### src/rtl/mips_multicycle_ctrl.sv
// Multi-cycle MIPS main control FSM.
// Sequences each instruction and drives the ALU op code and the datapath mux/strobe controls.
module mips_multicycle_ctrl #(
    parameter bit ADDR_DONT_CARE = 1'b0
) (
    input  logic       clk,
    input  logic       rst_n,
    input  logic [5:0] opcode,
    input  logic [5:0] funct,
    input  logic       zero,
    input  logic       mem_ready,
    output logic [3:0] alu_control,
    output logic       alu_src_a,
    output logic [1:0] alu_src_b,
    output logic [1:0] pc_source,
    output logic       pc_write,
    output logic       iord,
    output logic       mem_read,
    output logic       mem_write,
    output logic       ir_write,
    output logic       reg_write,
    output logic       reg_dst,
    output logic       mem_to_reg,
    output logic       illegal_op,
    output logic [3:0] state
);
    localparam int unsigned OP_W  = 6;
    localparam int unsigned ALU_W = 4;
    localparam int unsigned ST_W  = 4;

    localparam logic [OP_W-1:0] OP_RTYPE = 6'b000000;
    localparam logic [OP_W-1:0] OP_LW    = 6'b100011;
    localparam logic [OP_W-1:0] OP_SW    = 6'b101011;
    localparam logic [OP_W-1:0] OP_BEQ   = 6'b000100;
    localparam logic [OP_W-1:0] OP_ADDI  = 6'b001000;
    localparam logic [OP_W-1:0] OP_J     = 6'b000010;

    localparam logic [OP_W-1:0] FN_ADD = 6'b100000;
    localparam logic [OP_W-1:0] FN_SUB = 6'b100010;
    localparam logic [OP_W-1:0] FN_AND = 6'b100100;
    localparam logic [OP_W-1:0] FN_NOR = 6'b100111;
    localparam logic [OP_W-1:0] FN_SLT = 6'b101010;
    localparam logic [OP_W-1:0] FN_SLL = 6'b000000;

    localparam logic [ALU_W-1:0] ALU_AND = 4'b0000;
    localparam logic [ALU_W-1:0] ALU_ADD = 4'b0010;
    localparam logic [ALU_W-1:0] ALU_SUB = 4'b0110;
    localparam logic [ALU_W-1:0] ALU_SLT = 4'b0111;
    localparam logic [ALU_W-1:0] ALU_NOR = 4'b1100;
    localparam logic [ALU_W-1:0] ALU_SLL = 4'b1110;
    localparam logic [ALU_W-1:0] ALU_NOP = 4'b1111;

    localparam logic       SEL1_DC = ADDR_DONT_CARE;
    localparam logic [1:0] SEL2_DC = {2{ADDR_DONT_CARE}};

    typedef enum logic [ST_W-1:0] {
        S_FETCH    = 4'd0,
        S_DECODE   = 4'd1,
        S_MEMADR   = 4'd2,
        S_MEMRD    = 4'd3,
        S_MEMWB    = 4'd4,
        S_MEMWR    = 4'd5,
        S_RTYPE_EX = 4'd6,
        S_RTYPE_WB = 4'd7,
        S_BEQ_EX   = 4'd8,
        S_ADDI_EX  = 4'd9,
        S_ADDI_WB  = 4'd10,
        S_JUMP     = 4'd11
    } state_t;

    state_t           state_q;
    state_t           state_d;
    logic [ALU_W-1:0] rtype_alu;
    logic             funct_ok;

    // State register; reset aborts any in-flight access.
    always_ff @(posedge clk) begin
        if (!rst_n) begin
            state_q <= S_FETCH;
        end else begin
            state_q <= state_d;
        end
    end

    assign state = ST_W'(state_q);

    // R-type funct to ALU operation.
    always_comb begin
        rtype_alu = ALU_NOP;
        funct_ok  = 1'b1;
        case (funct)
            FN_ADD:  rtype_alu = ALU_ADD;
            FN_SUB:  rtype_alu = ALU_SUB;
            FN_AND:  rtype_alu = ALU_AND;
            FN_NOR:  rtype_alu = ALU_NOR;
            FN_SLT:  rtype_alu = ALU_SLT;
            FN_SLL:  rtype_alu = ALU_SLL;
            default: funct_ok  = 1'b0;
        endcase
    end

    // Next-state logic.
    always_comb begin
        state_d = state_q;
        case (state_q)
            S_FETCH:  if (mem_ready) state_d = S_DECODE;
            S_DECODE: begin
                case (opcode)
                    OP_RTYPE:     state_d = S_RTYPE_EX;
                    OP_LW, OP_SW: state_d = S_MEMADR;
                    OP_BEQ:       state_d = S_BEQ_EX;
                    OP_ADDI:      state_d = S_ADDI_EX;
                    OP_J:         state_d = S_JUMP;
                    default:      state_d = S_FETCH;
                endcase
            end
            S_MEMADR:   state_d = (opcode == OP_SW) ? S_MEMWR : S_MEMRD;
            S_MEMRD:    if (mem_ready) state_d = S_MEMWB;
            S_MEMWB:    state_d = S_FETCH;
            S_MEMWR:    if (mem_ready) state_d = S_FETCH;
            S_RTYPE_EX: state_d = funct_ok ? S_RTYPE_WB : S_FETCH;
            S_RTYPE_WB: state_d = S_FETCH;
            S_BEQ_EX:   state_d = S_FETCH;
            S_ADDI_EX:  state_d = S_ADDI_WB;
            S_ADDI_WB:  state_d = S_FETCH;
            S_JUMP:     state_d = S_FETCH;
            default:    state_d = S_FETCH;
        endcase
    end

    // Datapath controls decoded from the current state, with the Mealy terms
    // (ir/pc load on mem_ready, branch on zero) and a reset override on top.
    always_comb begin
        alu_control = ALU_ADD;
        alu_src_a   = SEL1_DC;
        alu_src_b   = SEL2_DC;
        pc_source   = SEL2_DC;
        pc_write    = 1'b0;
        iord        = SEL1_DC;
        mem_read    = 1'b0;
        mem_write   = 1'b0;
        ir_write    = 1'b0;
        reg_write   = 1'b0;
        reg_dst     = SEL1_DC;
        mem_to_reg  = SEL1_DC;
        illegal_op  = 1'b0;
        case (state_q)
            S_FETCH: begin
                mem_read  = 1'b1;
                iord      = 1'b0;
                alu_src_a = 1'b0;
                alu_src_b = 2'b01;
                pc_source = 2'b00;
                ir_write  = mem_ready;
                pc_write  = mem_ready;
            end
            S_DECODE: begin
                alu_src_a = 1'b0;
                alu_src_b = 2'b11;
                case (opcode)
                    OP_RTYPE, OP_LW, OP_SW, OP_BEQ, OP_ADDI, OP_J: illegal_op = 1'b0;
                    default: illegal_op = 1'b1;
                endcase
            end
            S_MEMADR, S_ADDI_EX: begin
                alu_src_a = 1'b1;
                alu_src_b = 2'b10;
            end
            S_MEMRD: begin
                mem_read = 1'b1;
                iord     = 1'b1;
            end
            S_MEMWB: begin
                reg_write  = 1'b1;
                reg_dst    = 1'b0;
                mem_to_reg = 1'b1;
            end
            S_MEMWR: begin
                mem_write = 1'b1;
                iord      = 1'b1;
            end
            S_RTYPE_EX: begin
                alu_src_a   = 1'b1;
                alu_src_b   = 2'b00;
                alu_control = rtype_alu;
                illegal_op  = !funct_ok;
            end
            S_RTYPE_WB: begin
                alu_control = rtype_alu;
                reg_write   = 1'b1;
                reg_dst     = 1'b1;
                mem_to_reg  = 1'b0;
            end
            S_BEQ_EX: begin
                alu_src_a   = 1'b1;
                alu_src_b   = 2'b00;
                alu_control = ALU_SUB;
                pc_source   = 2'b01;
                pc_write    = zero;
            end
            S_ADDI_WB: begin
                reg_write  = 1'b1;
                reg_dst    = 1'b0;
                mem_to_reg = 1'b0;
            end
            S_JUMP: begin
                pc_source = 2'b10;
                pc_write  = 1'b1;
            end
            default: begin
                alu_control = ALU_ADD;
            end
        endcase
        if (!rst_n) begin
            alu_control = '0;
            alu_src_a   = 1'b0;
            alu_src_b   = 2'b00;
            pc_source   = 2'b00;
            pc_write    = 1'b0;
            iord        = 1'b0;
            mem_read    = 1'b0;
            mem_write   = 1'b0;
            ir_write    = 1'b0;
            reg_write   = 1'b0;
            reg_dst     = 1'b0;
            mem_to_reg  = 1'b0;
            illegal_op  = 1'b0;
        end
    end

endmodule
### config.mk
export PLATFORM = ihp-sg13g2
export DESIGN_NAME = mips_multicycle_ctrl
export DESIGN_NICKNAME = d
export VERILOG_FILES = /design/src/rtl/mips_multicycle_ctrl.sv
export SDC_FILE = /design/constraint.sdc
export NUM_CORES = 1
export LEC_CHECK = 0
export ABC_AREA = 1
export CAP_MARGIN = 10
export CORE_AREA = 18 18 81 84
export CTS_CLUSTER_SIZE = 5
export DETAILED_ROUTE_END_ITERATION = 8
export DIE_AREA = 0 0 99 102
export DONT_BUFFER_PORTS = 1
export GPL_TIMING_DRIVEN = 0
export MAX_ROUTING_LAYER = Metal4
export PLACE_DENSITY = 0.51
export SYNTH_ARGS = -nofsm -noshare
export SYNTH_HDL_FRONTEND = slang
export SYNTH_SLANG_ARGS = --single-unit
### constraint.sdc
create_clock -name clk -period 1.8 [get_ports clk]
set_input_delay 0.45 -clock clk [delete_from_list [all_inputs] [get_ports clk]]
set_output_delay 0.45 -clock clk [all_outputs]
set_load 0.02 [all_outputs]
==> results.md, run 1 <==
* Area Overhead vs Synth at 4.212%
* Post-cts sizing count at 0
* Crit. End Element: output pin
* Metal2 WL at between 1.5 and 2 mm
* Metal4 wire len at 16 um
* Metal3 WL post-DR at about 1.4 mm
* R2r worst-path depth at 5
* CTS sink count at 4
* Share of cells above drive strength 1 at a little under a quarter
* Number of synthesized register bits at 4
* Relative slew slack at 85.08%
* Final period utilization at between 90% and 100%
* Antenna cell count at 0
* CTS tree: done
* Sequential fraction of the synthesis area at 14.67%
* Die H at ~100 um
* Final hold vios at 0
* Final setup viols at 0
* WHS Path Cells at 2
* Largest family of logic cells by synthesized area: simple AND/OR/NAND/NOR gates
* Tapcell Cnt at 0
* Slowest-stage cell, CP: nor3_1
* Postcts setup bufs at 0
* Final Slew Violations at 0
* Max incr delay on CP at about 0.31 ns
* WL/cell at 20.82 um
* Antenna violations before repair at 0
* Leak at around 160 nW
* Largest register FFs at 4
* Die width at slightly below 100 um
* Max VDD drop at roughly 0.0039 V
* Synth warn at 1
* CP dominant cell by count: inv_1
* Post-synthesis cell count at ~140
* FP Rows at 17
* Filler cells at slightly above 300
* Port bufs at 0
* Max-fanout violation count at 0
* Via count at between 700 and 800
* CTS buffer count at 3
* Synth Cell Area at around 0.0013 mm2
* Residual DRC count at 0
* Clk buf depth at 2
* Vias in the first global route at a little under 800
* Syn_area_per_cell at slightly below 10 um2
* First-pass GRT wire length at between 4 and 5 mm
* WP data arrival at 1.24 ns
* Crit-path max FO at 4
* GRT Residual Overflow at 0
* Largest net degree at the start of global routing at 9
* Multi-input logic area at 959.8 um2
* Drt total wl at between 3 and 4 mm
* Area contributors post-synth: dfrbpq_1, nand2_1, nor2_1
* Vias per cell at about 5.4
* Dominant synthesized flop cell: dfrbpq_1
* Multiplexer share of the synthesized area at 0%
* Simple-gate share of the synthesized area at between 50% and 60%
* Compound-gate portion of the synthesized area at about an eighth
* First-pass detailed-route iteration total at 4
* Nets at between 150 and 200
* Power per cell area at approximately 430 mW/mm2
* Hold Crit Class: primary input to flop
* Post-DP HPWL at 2.681 mm
* Xor and xnor area share after synthesis at under 10%
* Die area at just over 0.01 mm2
* Hold Buf Count CTS at 0
* Final ANT Viol Nets at 0
* Post-Place Cells at 143
* IO Count at 38
* CTS H-Tree Depth at 1
* Yosys top cell area share at 14.67%
* CTS root buffer: buf_2
* RSZ-0062 raised after global routing: no
* Max-cap violation count at 0
* Drt first-iter violations at 55
* Reg clk slew, reported paths at 0.03 ns
* Worst-path cell chain: inv_1 > nor2_1 > inv_1 > nor3_1 > nand3b_1
* Worst-skew pair later-pin latency at 0.14 ns
* GRT Total Usage at about 5.7%
* Storage element area at approximately 200 um2
* F_max at ~590 MHz
* Cell taking the most area after synthesis: dfrbpq_1
* Placer Congestion at about 0.63
* Setup_tns at 0 ns
* Crit path required time at ~1.4 ns
* Worst setup SP type: flop
* Final Non-Filler Cells at 146
* Actual slew at the worst max-slew pin at roughly 0.37 ns
* Setup CP Type: flop to output pin
* Final Critical Period at about 1.7 ns
* Placeable Area at approximately 0.004 mm2
* Initial Util at roughly 33%
* Status: complete, no violations
* Unique masters post-synth at 22
* Clock skew at 0.001850 ns
kinds of logic (layout without fill, tap and decap cells):
family,after synthesis,count (layout)
XOR/XNOR,1,1
AO/OA/AOI/OAI,16,16
other,1,4
buffers and inverters,28,32
AND/OR/NAND/NOR,89,89
flip-flops,4,4
final cells by class:
class,count,share of cell area (%)
multi-input cells,106,68.97
repair buffers,1,0.5215
clock buffers,3,1.956
tie cells,4,2.086
inverters,27,11.86
plain buffers,1,0.5215
flip-flops and latches,4,14.08
per-layer routing:
metal	track usage (%)	vias up	share of wire, %
Metal1	-	438	-
Metal2	9.873	353	52
Metal3	6.986	4	48
Metal4	0	0	0.53
Metal5	-	-	0
layout by cell type, fill, tap and decap left out, types with 4 or more instances in the layout:
| cell | Yosys | final |
|---|---|---|
| a21oi_1 | 10 | 10 |
| dfrbpq_1 | 4 | 4 |
| inv_1 | 17 | 17 |
| inv_2 | 10 | 10 |
| nand2_1 | 22 | 22 |
| nand2_2 | 5 | 5 |
| nand2b_1 | 4 | 4 |
| nand3_1 | 7 | 7 |
| nor2_1 | 22 | 22 |
| nor2_2 | 11 | 11 |
| nor2b_1 | 6 | 6 |
| nor3_1 | 5 | 5 |
| o21ai_1 | 4 | 4 |
| tiehi | 1 | 4 |
cell usage after synthesis, types with 2 or more instances:
cell and n:
a21oi_2 2, nor3_2 3, nand2_1 22, nand3_1 7, o21ai_1 4, nor2_2 11, nor3_1 5, inv_1 17
a21oi_1 10, nor2b_1 6, nor2_1 22, nand2b_1 4, inv_2 10, nand2_2 5, dfrbpq_1 4
where the power goes:
group          internal (mW)  switching (mW)
sequential             0.159          0.0532
clock                 0.0325          0.0217
combinational          0.112           0.223
final timing paths:
check / startpoint / to / slack, ns
hold / removal: rst_n / state[0]$_SDFFE_PN0P_ / 0.41
setup reg to reg: state[1]$_SDFFE_PN0P_ / state[0]$_SDFFE_PN0P_ / 0.74
hold reg to reg: state[2]$_SDFFE_PN0P_ / state[2]$_SDFFE_PN0P_ / 0.49
setup / recovery: state[3]$_SDFFE_PN0P_ / pc_write / 0.11
critical path: cells and delay by family, from the launching register on:
family | cells | cell delay (ns)
buffers and inverters | 2 | 0.16
DFF | 1 | 0.27
and+or+nand+nor | 3 | 0.67
stage by stage:
step	hold WS (ns)	area, um2	power (mW)	utilization [%]	worst slack, ns
after floorplan	0.4132	1357	0.4866	-	0.2499
after detailed placement	0.4790	1364	0.5524	34.03	0.2233
after global routing	0.4042	1392	0.6568	34.71	0.02831
after global placement	0.4880	1357	0.5539	33.85	0.1141
after CTS	0.4154	1392	0.6075	34.71	0.1043
final	0.4149	1392	0.6015	34.71	0.1133
Power figures use the tool's default switching activity.
==> run 2: changes to the inputs <==
- CORE_AREA: 18 18 81 84 -> 20 20 83 86
- DIE_AREA: 0 0 99 102 -> 0 0 103 106
==> results.md, run 2 (same netlist as run 1, synthesis figures left out) <==
* Status: complete, no violations
* Crit. End Element: output pin
* Reg-to-Reg Start: state[1]$_SDFFE_PN0P_
* Via count at 793 (-0.25%)
* Placeable Area at 0.003774 mm2 (-5.9%)
* Crit path required time at 1.35 ns (about the same)
* Relative slew slack at 87.22% (+2.1 points)
* CTS root buffer: buf_2
* Worst-skew pair later-pin latency at 0.14 ns (about the same)
* Largest register FFs at 4 (unchanged)
* Leak at 148.3 nW (-8.3%)
* Max-cap violation count at 0 (unchanged)
* Max incr delay on CP at 0.30 ns (about the same)
* First-pass GRT wire length at 4.960 mm (+6.0%)
* GRT Total Usage at 5.807% (+0.076 points)
* Antenna violations before repair at 0 (unchanged)
* Setup_tns at 0 ns (unchanged)
* Initial Util at 35.38% (+2.1 points)
* Largest net degree at the start of global routing at 9 (unchanged)
* Drt total wl at 3.168 mm (+4.2%)
* Worst setup startpoint: state[2]$_SDFFE_PN0P_
* Final Non-Filler Cells at 146 (unchanged)
* Placer Congestion at 0.6704 (+7.0%)
* Antenna cell count at 0 (unchanged)
* Util after Layout at 37.07% (+2.4 points)
* Hold path start: rst_n
* CTS sink count at 4 (unchanged)
* Power, Total at 602.8 uW (+0.22%)
* Vias in the first global route at 809 (+1.6%)
* Die width at 103 um (+4.0%)
* Tapcell Cnt at 0 (unchanged)
* Die H at 106 um (+3.9%)
* Area Overhead vs Synth at 4.755%
* First-pass detailed-route iteration total at 4 (unchanged)
* FP Rows at 16 (-1)
* IO Count at 38 (unchanged)
* Worst setup SP type: flop
* CTS buffer count at 3 (unchanged)
* Final setup viols at 0 (unchanged)
* Most frequent cells in the layout: nand2_1, nor2_1, inv_1
* Share of cells above drive strength 1 at 24.66% (+0.68 points)
* Max-fanout violation count at 0 (unchanged)
* CTS H-Tree Depth at 1 (unchanged)
* F_max at 633.6 MHz (+6.9%)
* Actual slew at the worst max-slew pin at 0.3204 ns (-0.05359 ns)
* Max VDD drop at 0.002871 V (-26%)
* GRT Residual Overflow at 0 (unchanged)
* Reg clk slew, reported paths at 0.03 ns (about the same)
* Post-DP HPWL at 2.834 mm (+5.7%)
* Residual DRC count at 0 (unchanged)
* Slowest-stage cell, CP: dfrbpq_1
* Setup CP Type: flop to output pin
* CTS tree: done
* Clk buf depth at 2 (unchanged)
* Nets at 164 (unchanged)
* Worst-path cell chain: inv_2 > nor2_2 > inv_2 > nor2_2 > inv_2 > nor2_2 > inv_2 > a21oi_2 > or2_1
* Final period utilization at 87.68% (-6.0 points)
* Final ANT Viol Nets at 0 (unchanged)
* WL/cell at 21.70 um (+4.2%)
* Hold Buf Count CTS at 0 (unchanged)
* Clock skew at 0.003162 ns (+0.001312 ns)
* Final hold vios at 0 (unchanged)
* Port bufs at 0 (unchanged)
* Die area at 0.01092 mm2 (+8.1%)
* Hold Crit Class: primary input to flop
* CP dominant cell by count: inv_2
* Final Slew Violations at 0 (unchanged)
* Vias per cell at 5.432 (-0.25%)
* RSZ-0062 raised after global routing: no
* Crit-path max FO at 6 (+2)
* WP data arrival at 1.13 ns (-0.11 ns)
* Final Critical Period at 1.578 ns (-0.1084 ns)
* Post-Place Cells at 143 (unchanged)
* Drt first-iter violations at 30 (-45%)
* Power per cell area at 430.9 mW/mm2 (-0.30%)
## run 2: cell types whose count changed in the layout (fill, tap and decap cells not counted)
cell    before  now
nor3_1       5    4
nor3_2       3    4
## run 2: report_power, final
group,internal [mW],switching [mW],total [mW]
clock network,0.0325,0.0216,0.0542
registers,0.159,0.0545,0.214
logic,0.112,0.223,0.335
total,0.304,0.299,0.603
## run 2: what timing repair did
item	in CTS	in global routing
setup buffers	0	0
endpoints found under the setup margin	0	1
resized for setup	0	1
## run 2: metal layers
metal / up-vias / routed length (um) / global-route usage [%] / share of wire (%)
Metal1: 436 / - / - / -
Metal2: 349 / 1757 / 10.90 / 55
Metal3: 8 / 1381 / 6.320 / 44
Metal4: 0 / 29 / 0 / 0.92
Metal5: - / 0 / - / 0
## run 2: final timing paths
check             cells past startpoint                    end  slack [ns]
setup reg to reg                      7  state[1]$_SDFFE_PN0P_        0.74
setup / recovery                      9         alu_control[2]        0.22
hold reg to reg                       2  state[0]$_SDFFE_PN0P_        0.49
hold / removal                        2  state[0]$_SDFFE_PN0P_        0.41
## run 2: cell type report
type	count	area, um2
buffer	1	7.258
sequential	4	196.0
timing repair buffer	1	7.258
clock buffer	3	27.22
fill	274	2375
inverter	27	165.1
tie	4	29.03
multi-input combinational	106	967.1
## run 2: stage by stage
stage	setup slack, ns	cell area [um2]	hold slack [ns]
after global placement	0.1087	1357	0.4771
after detailed placement	0.2106	1364	0.4780
final	0.2217	1399	0.4114
after floorplan	0.2499	1357	0.4132
after global routing	0.07310	1399	0.4093
after CTS	0.08386	1392	0.4096
## run 2: worst max-delay path: cells and delay by family, from the launching register on
family	cells	cell delay [ns]
simple gates	4	0.37
compound gates	1	0.12
flops	1	0.30
buf+inv	4	0.20
